`config.mk`:
```
export PLATFORM = asap7
export DESIGN_NAME = ex_muldiv_unit
export DESIGN_NICKNAME = d
export VERILOG_FILES = /design/src/rtl/ex_muldiv_unit_pkg.sv /design/src/rtl/ex_muldiv_unit_iter_core.sv /design/src/rtl/ex_muldiv_unit.sv
export SDC_FILE = /design/constraint.sdc
export NUM_CORES = 1
export LEC_CHECK = 0
export BUFFER_PORTS_ARGS = -buffer_cell BUFx3_ASAP7_75t_R
export CAP_MARGIN = 5
export CORE_AREA = 3 3 26.6 26.8
export CORNER = TC
export DETAILED_ROUTE_END_ITERATION = 8
export DIE_AREA = 0 0 29.6 29.8
export HOLD_SLACK_MARGIN = 2.0
export PLACE_DENSITY = 0.74
export SLEW_MARGIN = 25
export SYNTH_ARGS = -nofsm -noshare
export SYNTH_HDL_FRONTEND = slang
export SYNTH_SLANG_ARGS = --single-unit
export TNS_END_PERCENT = 10
```
`constraint.sdc`:
```
# times in ps, capacitances in fF
create_clock -name clk -period 1123 [get_ports clk]
set_input_delay 56.15 -clock clk [delete_from_list [all_inputs] [get_ports clk]]
set_output_delay 56.15 -clock clk [all_outputs]
set_load 5 [all_outputs]
```
`src/rtl/ex_muldiv_unit_pkg.sv`:
```
// Shared decoded-instruction ids (same encoding as ID/EX and decode) plus
// small helpers for classifying the M-extension ops.
package ex_muldiv_unit_pkg;

  localparam logic [5:0] INSTR_NOP    = 6'd0;
  localparam logic [5:0] INSTR_ADD    = 6'd1;
  localparam logic [5:0] INSTR_SUB    = 6'd2;
  localparam logic [5:0] INSTR_AND    = 6'd3;
  localparam logic [5:0] INSTR_OR     = 6'd4;
  localparam logic [5:0] INSTR_XOR    = 6'd5;
  localparam logic [5:0] INSTR_MUL    = 6'd32;
  localparam logic [5:0] INSTR_MULH   = 6'd33;
  localparam logic [5:0] INSTR_MULHSU = 6'd34;
  localparam logic [5:0] INSTR_MULHU  = 6'd35;
  localparam logic [5:0] INSTR_DIV    = 6'd36;
  localparam logic [5:0] INSTR_DIVU   = 6'd37;
  localparam logic [5:0] INSTR_REM    = 6'd38;
  localparam logic [5:0] INSTR_REMU   = 6'd39;

  function automatic logic is_md_instr(input logic [5:0] id);
    return id inside {INSTR_MUL, INSTR_MULH, INSTR_MULHSU, INSTR_MULHU,
                      INSTR_DIV, INSTR_DIVU, INSTR_REM, INSTR_REMU};
  endfunction

  function automatic logic is_div_instr(input logic [5:0] id);
    return id inside {INSTR_DIV, INSTR_DIVU, INSTR_REM, INSTR_REMU};
  endfunction

endpackage

```
`src/rtl/ex_muldiv_unit_iter_core.sv`:
```
// Radix-2 datapath shared by multiply and divide: a 64-bit {hi,lo} register
// holds {partial product, multiplier} or {remainder, dividend/quotient}.
module muldiv_iter_core (
  input  logic        clk,
  input  logic        rst_n,
  input  logic        i_start,
  input  logic        i_step,
  input  logic        i_div,
  input  logic [31:0] i_a,
  input  logic [31:0] i_b,
  output logic [63:0] o_acc_nxt
);

  logic [63:0] r_acc;
  logic [31:0] r_b;
  logic        r_div;

  logic [32:0] w_msum;
  logic [32:0] w_trial;
  logic [32:0] w_rem;
  logic        w_ge;

  always_comb begin
    w_msum  = {1'b0, r_acc[63:32]} + (r_acc[0] ? {1'b0, r_b} : 33'd0);
    // Restoring divide: remainder stays below divisor, so hi never overflows.
    w_trial = {r_acc[63:32], r_acc[31]};
    w_ge    = (w_trial >= {1'b0, r_b});
    w_rem   = w_ge ? (w_trial - {1'b0, r_b}) : w_trial;
    if (r_div) o_acc_nxt = {w_rem[31:0], r_acc[30:0], w_ge};
    else       o_acc_nxt = {w_msum, r_acc[31:1]};
  end

  always_ff @(posedge clk or negedge rst_n) begin
    if (!rst_n) begin
      r_acc <= '0;
      r_b   <= '0;
      r_div <= 1'b0;
    end else if (i_start) begin
      r_acc <= {32'd0, i_a};
      r_b   <= i_b;
      r_div <= i_div;
    end else if (i_step) begin
      r_acc <= o_acc_nxt;
    end
  end

endmodule

```
`src/rtl/ex_muldiv_unit.sv`:
```
// Iterative RV32M multiply/divide unit for the EX stage: stalls the front end
// while computing, then presents a registered result with a strobe.
module ex_muldiv_unit
  import ex_muldiv_unit_pkg::*;
#(
  parameter int CNT_W = 6
) (
  input  logic        clk,
  input  logic        rst_n,
  input  logic        valid_in,
  input  logic [5:0]  instr_id_in,
  input  logic [31:0] rs1_value_in,
  input  logic [31:0] rs2_value_in,
  input  logic [4:0]  rd_addr_in,
  input  logic        flush,
  input  logic        hold_in,
  output logic        stall_out,
  output logic        result_valid_out,
  output logic [31:0] result_out,
  output logic [4:0]  rd_addr_out
);

  typedef enum logic [1:0] {S_IDLE, S_CALC, S_DONE} state_t;

  state_t           r_state;
  logic [CNT_W-1:0] r_cnt;
  logic [5:0]       r_op;
  logic             r_neg_q;
  logic             r_neg_r;
  logic [4:0]       r_rd;

  logic        w_is_md, w_is_div, w_accept;
  logic        w_a_neg, w_b_neg, w_div0, w_ovf;
  logic [31:0] w_a_mag, w_b_mag, w_fast_res, w_calc_res;
  logic [63:0] w_acc_nxt, w_prod;

  always_comb begin
    w_is_md  = is_md_instr(instr_id_in);
    w_is_div = is_div_instr(instr_id_in);
    w_a_neg  = rs1_value_in[31] &&
               (instr_id_in inside {INSTR_MULH, INSTR_MULHSU, INSTR_DIV, INSTR_REM});
    w_b_neg  = rs2_value_in[31] && (instr_id_in inside {INSTR_MULH, INSTR_DIV, INSTR_REM});
    w_a_mag  = w_a_neg ? -rs1_value_in : rs1_value_in;
    w_b_mag  = w_b_neg ? -rs2_value_in : rs2_value_in;
    w_div0   = w_is_div && (rs2_value_in == 32'd0);
    w_ovf    = (instr_id_in inside {INSTR_DIV, INSTR_REM}) &&
               (rs1_value_in == 32'h8000_0000) && (rs2_value_in == 32'hFFFF_FFFF);
    if (instr_id_in inside {INSTR_DIV, INSTR_DIVU})
      w_fast_res = w_div0 ? 32'hFFFF_FFFF : 32'h8000_0000;
    else
      w_fast_res = w_div0 ? rs1_value_in : 32'd0;
    w_accept  = (r_state == S_IDLE) && valid_in && w_is_md && !flush;
    stall_out = w_accept || (r_state == S_CALC);
  end

  muldiv_iter_core u_core (
    .clk       (clk),
    .rst_n     (rst_n),
    .i_start   (w_accept),
    .i_step    (r_state == S_CALC),
    .i_div     (w_is_div),
    .i_a       (w_a_mag),
    .i_b       (w_b_mag),
    .o_acc_nxt (w_acc_nxt)
  );

  // Result is taken from the final step's next value so DONE starts valid.
  always_comb begin
    w_prod = r_neg_q ? -w_acc_nxt : w_acc_nxt;
    case (r_op)
      INSTR_MUL:                            w_calc_res = w_prod[31:0];
      INSTR_MULH, INSTR_MULHSU, INSTR_MULHU: w_calc_res = w_prod[63:32];
      INSTR_DIV, INSTR_DIVU:
        w_calc_res = r_neg_q ? -w_acc_nxt[31:0] : w_acc_nxt[31:0];
      default:
        w_calc_res = r_neg_r ? -w_acc_nxt[63:32] : w_acc_nxt[63:32];
    endcase
  end

  always_ff @(posedge clk or negedge rst_n) begin
    if (!rst_n) begin
      r_state          <= S_IDLE;
      r_cnt            <= '0;
      r_op             <= '0;
      r_neg_q          <= 1'b0;
      r_neg_r          <= 1'b0;
      r_rd             <= '0;
      result_valid_out <= 1'b0;
      result_out       <= '0;
      rd_addr_out      <= '0;
    end else begin
      case (r_state)
        S_IDLE: begin
          result_valid_out <= 1'b0;
          if (w_accept) begin
            r_op    <= instr_id_in;
            r_neg_q <= w_a_neg ^ w_b_neg;
            r_neg_r <= w_a_neg;
            r_rd    <= rd_addr_in;
            if (w_div0 || w_ovf) begin
              r_state          <= S_DONE;
              result_valid_out <= 1'b1;
              result_out       <= w_fast_res;
              rd_addr_out      <= rd_addr_in;
            end else begin
              r_state <= S_CALC;
              r_cnt   <= '0;
            end
          end
        end
        S_CALC: begin
          if (flush) begin
            r_state <= S_IDLE;
          end else if (r_cnt == CNT_W'(31)) begin
            r_state          <= S_DONE;
            result_valid_out <= 1'b1;
            result_out       <= w_calc_res;
            rd_addr_out      <= r_rd;
          end else begin
            r_cnt <= r_cnt + 1'b1;
          end
        end
        default: begin
          if (flush || !hold_in) begin
            r_state          <= S_IDLE;
            result_valid_out <= 1'b0;
          end
        end
      endcase
    end
  end

endmodule

```
# Yosys cells after proc, flatten, opt, wreduce, memory -nomap -nowiden
# Index checks and enable logic that the tools add are counted.
# classes
n_addsub	8
magnitude_cmp	1
eq_ne	25
muxes	41
n_bitwise	1
n_reduce_logical	31
# op_table
op	n
two-way mux 32 bit	12
two-way mux 64 bit	4
negator 32 bit	4
one-hot mux 32 bit (3 select lines)	1
equality test 6 bit, second input constant	14
equality test 32 bit, second input constant	2
negator 64 bit	1
one-hot mux 32 bit (2 select lines)	1
adder 32 x 32 -> 33 bit	1
greater-or-equal comparator 33 x 32 -> 1 bit	1
zero test 32 bit	1
subtractor 32 bit	1
two-way mux 31 bit	1
two-way mux 6 bit	4
two-way mux 5 bit	4
one-hot mux 6 bit (2 select lines)	1
two-way mux 2 bit	5
one-hot mux 5 bit (2 select lines)	1
AND reduction 5 bit	2
logical AND 1 bit	8
!= test 2 bit, second input constant	4
nonzero test 2 bit	4
nonzero test 4 bit	2
nonzero test 8 bit	1
other kinds (17)	27
# word_totals
register_bits	156
inputBits	80
out_inout_bits	39
elab_cells	119

# Longest topological paths before layout
# depth
ltp_word	9
depth_mapped	24

# Cells and area by module
# Synthesis repeated with hierarchy kept, for this count alone.
# hier_totals
hier_cells	2466
hier_area_um2	299.823
# by_module_without_submodules
module	n_inst	cells_each	area_each_um2	seq_area_each_um2
muldiv_iter_core	1	1429	174.246	36.771
ex_muldiv_unit	1	1037	125.578	22.366

# Least setup slack after synthesis
# OpenSTA, ideal clock, no wires.
# synth_path
path_type	flip-flop to flip-flop
from	reg u_core.r_acc[0]
to	reg result_out[31]
setup_ps	8.4
t_arrival_ps	797.7
t_required_ps	1114.6
slack_ps	316.9
path_stages_with_launch	24
synth_period_minus_slack_ps	806.1
cell_sequence	DFFASRHQNx1 -> BUFx2 -> BUFx2 -> BUFx2 -> BUFx2 -> BUFx2 -> OR2x2 -> FAx1 -> INVx1 -> OA21x2 -> OR3x1 -> AO32x1 -> BUFx2 -> AO21x1 -> OA211x2 -> XNOR2x2 -> NAND2x1 -> AOI221x1 -> AND4x1 -> BUFx6f -> AND4x2 -> AOI211x1 -> OR5x1 -> AO21x2
# synth_via
elab_chain_len	9
# synth_lines
item	line_no	rtl
start: declaration	ex_muldiv_unit_iter_core.sv:14	logic [63:0] r_acc;
start signal: assignment	ex_muldiv_unit_iter_core.sv:39	r_acc <= {32'd0, i_a};
start signal: assignment	ex_muldiv_unit_iter_core.sv:43	r_acc <= o_acc_nxt;
two-way mux 32 bit	ex_muldiv_unit_iter_core.sv:24	w_msum = {1'b0, r_acc[63:32]} + (r_acc[0] ? {1'b0, r_b} : 33'd0);
adder 32 x 32 -> 33 bit	ex_muldiv_unit_iter_core.sv:24	
two-way mux 64 bit (*)	ex_muldiv_unit_iter_core.sv:29	if (r_div) o_acc_nxt = {w_rem[31:0], r_acc[30:0], w_ge};
negator 64 bit (tied with other cells)	ex_muldiv_unit.sv:69	w_prod = r_neg_q ? -w_acc_nxt : w_acc_nxt;
two-way mux 64 bit (tied with other cells)	ex_muldiv_unit.sv:69	
one-hot mux 32 bit (3 select lines) (*)	ex_muldiv_unit.sv:70	case (r_op)
two-way mux 32 bit (*)	ex_muldiv_unit.sv:114	end else if (r_cnt == CNT_W'(31)) begin
two-way mux 32 bit (*)	ex_muldiv_unit.sv:112	if (flush) begin
one-hot mux 32 bit (2 select lines) (*)	ex_muldiv_unit.sv:92	case (r_state)
end signal: assignment	ex_muldiv_unit.sv:103	result_out <= w_fast_res;
end signal: assignment	ex_muldiv_unit.sv:117	result_out <= w_calc_res;
end: declaration	ex_muldiv_unit.sv:19	output logic [31:0] result_out,
# Every way passes the cells marked *; elsewhere a longest branch is shown, timed or not. The select of a mux whose other input is x is not followed.
# A chain may end at the register's enable or synchronous reset.

# Final worst setup path
# Same ends and word-level chain as after synthesis.

==> results.md <==
- Outcome: complete, but fails checks
- Failing checks: hold timing
- Root Buffer: BUFx8
- Pwr/cell area: 7450 nW/um2
- Mapped Area: 303 um2
- Starting Density: 54.7%
- Post-synth top area cell: DFFASRHQNx1
- Avg WL per Cell: 3.17 um
- Via count: 25949
- Setup violations, final: 0
- Crit. End Element: flip-flop
- Seq/Total Area, Yosys: 19.5%
- Max-slew violations: 0
- CTS tree: done
- Family with the most delay on the worst path: simple AND/OR/NAND/NOR gates
- Buf+Inv Stages, Crit Path: 3
- Clk sinks: 156
- Port Buffers: 118
- Total power: 2.41 mW
- Main synth FF type: DFFASRHQNx1
- Synth top area cells: DFFASRHQNx1, XNOR2x2, AO21x1, AND2x2, OA21x2
- Pin count of the biggest net entering global routing: 116
- Die Ht: 29.8 um
- Clock-pin slew on the worst setup and hold paths: 15 ps
- Die area: 882 um2
- CP arrival: 900 ps
- Hold Path Class: input pin to async pin
- Worst-skew pair later-pin latency: 87 ps
- Yosys cell types: 61
- Commonest cells post-synth: AO21x1, XNOR2x2, AND2x2
- Cells after Synth: 2451
- Detailed-router iteration count before antenna repair: 5
- Slew @ Worst Pin: 230 ps
- Max VDD drop: 0.00261 V
- Post CTS Setup Buffer Count: 0
- Non-filler cells, final: 2796
- Worst slack at placement: 355 ps
- Max-cap violations: 0
- H-tree Lvls: 4
- Tmin final: 824 ps
- Final WS setup: 299 ps
- Initial DRC Count: 844
- Seq cells post-synth: 156
- FF-to-FF setup slack: 299 ps
- Final period utilization: 73.4%
- First-pass GRT wire length: 12900 um
- Clock Skew: 9.79 ps
- Placed cell count: 2712
- Grt total ovfl: 0
- Yosys warning count: 1
- Vias in the first global route: 22108
- Die width: 29.6 um
- Synth top area share: 19.5%
- Post-route ant nets: 0
- Worst hold margin: -0.0297 ps
- Final WL: 8860 um
- Levels on crit path: 17
- RSZ-0062 raised after global routing: no
- CP Launch Type: flip-flop
- Row count: 87
- Layout area overhead: 6.96%
- Drt via density: 9.28
- Crit-path max FO: 57
- CTS Buf Count: 17
- Crit Path Class: flip-flop to flip-flop
- RePlAce Congestion: 0.652
- Longest Clk Path Bufs: 2
- Most frequent cell after synthesis: AO21x1
- Post-Syn Area per Cell: 0.123 um2
- FMAX: 1.21 GHz
- Data required, critical path: 1199 ps
- Final Hold Viols: 1
- Antenna fix cells: 0
- Reg2reg path depth: 17
- Layout Nets: 2691
- Slowest Stage Delay on Critical Path: 87 ps
- CORE AREA: 553 um2
- Dpl hpwl: 6690 um
- Rel. slew slack: 28.3%
- Crit-path slowest cell: DFFASRHQNx1
- Drc violations: 0
- Post-synth ARST share: 100%
- Leak pwr: 260 nW
- Share of layout cells above drive strength 1: 41.5%
- Crit-path cells: BUFx6f > BUFx24 > BUFx24 > OR2x2 > OA33x2 > AND2x2 > AO222x2 > OA21x2 > OA21x2 > OA33x2 > AND3x2 > AOI221x1 > AND4x1 > AND4x2 > AOI211x1 > OR5x1 > AO21x2
- Total GRT Usage: 11.5%
- I/O pins: 119
- Total negative slack: 0 ps
==> through the flow <==
step | util (%) | cell area, um2 | hold slack (ps)
final | 58.5 | 324 | -0.0297
after global routing | 58.5 | 324 | 3.71
after CTS | 58.0 | 321 | 2.27
after detailed placement | 55.9 | 309 | 58.7
after global placement | 55.9 | 309 | 58.1
after floorplan | - | 309 | 35.0
==> per-layer routing <==
metal  wire length (um)  vias to the layer above  global-route usage [%]
M7                    3                        -                       0
M2                 2840                    14251                    25.3
M5                  300                       11                    2.83
M4                 1420                      251                    4.97
M3                 4290                     2349                    23.1
M6                    6                        6                       0
M1                    -                     9081                       -
==> worst reg2reg max path: stages (launching register included) <==
cell         delay (ps)
DFFASRHQNx1          87
BUFx6f               35
BUFx24               29
BUFx24               89
OR2x2                60
OA33x2               46
AND2x2               27
AO222x2              41
OA21x2               21
OA21x2               24
OA33x2               46
AND3x2               31
AOI221x1             50
AND4x1               75
AND4x2               60
AOI211x1             19
OR5x1                49
AO21x2               25
==> final timing paths <==
check | start | endpoint
worst min register to register | rd_addr_out[1]$_DFFE_PN0P_ | rd_addr_out[1]$_DFFE_PN0P_
min in group clk | hold_in | r_state[1]$_DFFE_PN0P_
max in group asynchronous | rst_n | u_core.r_b[8]$_DFFE_PN0P_
worst max-delay path | u_core.r_acc[0]$_DFFE_PN0P_ | result_out[31]$_DFFE_PN0P_
worst max register to register | u_core.r_acc[0]$_DFFE_PN0P_ | result_out[31]$_DFFE_PN0P_
worst min-delay path | rst_n | result_out[25]$_DFFE_PN0P_
==> cells in the final DEF (no fill, tap or decap), drive strengths merged, types with 26 or more instances in the layout <==
cell type / n
OR3: 95
OA21: 138
AO21: 241
OR4: 52
AND2: 179
BUF: 206
NAND2: 96
AO221: 37
DFFASRHQN: 156
XNOR2: 201
XOR2: 51
OA211: 91
OAI21: 47
AO32: 46
NOR2: 85
AND3: 105
MAJ: 26
OR5: 27
TIEHI: 156
AOI21: 76
OR2: 92
INV: 149
AND4: 77
==> kinds of logic (layout without fill, tap and decap cells) <==
logic type,Yosys count,in the layout,synth area share [%]
other,1,156,0.0145
AND/OR/NAND/NOR,844,844,26.2
buffers and inverters,346,362,7.83
adder cells (fa/ha/maj),28,28,1.26
XOR/XNOR,252,252,13.4
flip-flops,156,156,19.5
AO/OA/AOI/OAI,824,824,31.8
==> where the power goes <==
part           internal (mW)  switching [mW]
Combinational          0.886           0.917
Sequential             0.242           0.158
Clock                  0.114          0.0919
==> final cells by class <==
type	count	area (um2)
clock buffers	18	5.51
inverters	142	6.25
multi-input cells	1948	220
clock inverters	14	3.16
fillers	2826	229
flip-flops and latches	156	59.1
repair buffers	188	18.0
well taps	174	5.07
tie cells	156	6.82
==> repair_timing <==
item | in CTS | in global routing
endpoints found under the hold margin | 50 | 0
hold buffers | 41 | 0
gates resized for setup | 0 | 0
==> registers in the layout, indices dropped and copies added (netlist names) <==
| name | count |
|---|---|
| result_valid_out | 1 |
| u_core.r_acc | 64 |
| u_core.r_b | 32 |
| r_neg_r | 1 |
| r_op | 6 |
| r_rd | 5 |
| r_state | 2 |
| r_cnt | 6 |
| u_core.r_div | 1 |
| r_neg_q | 1 |
| rd_addr_out | 5 |
| result_out | 32 |
(Power assumes the default switching activity.)
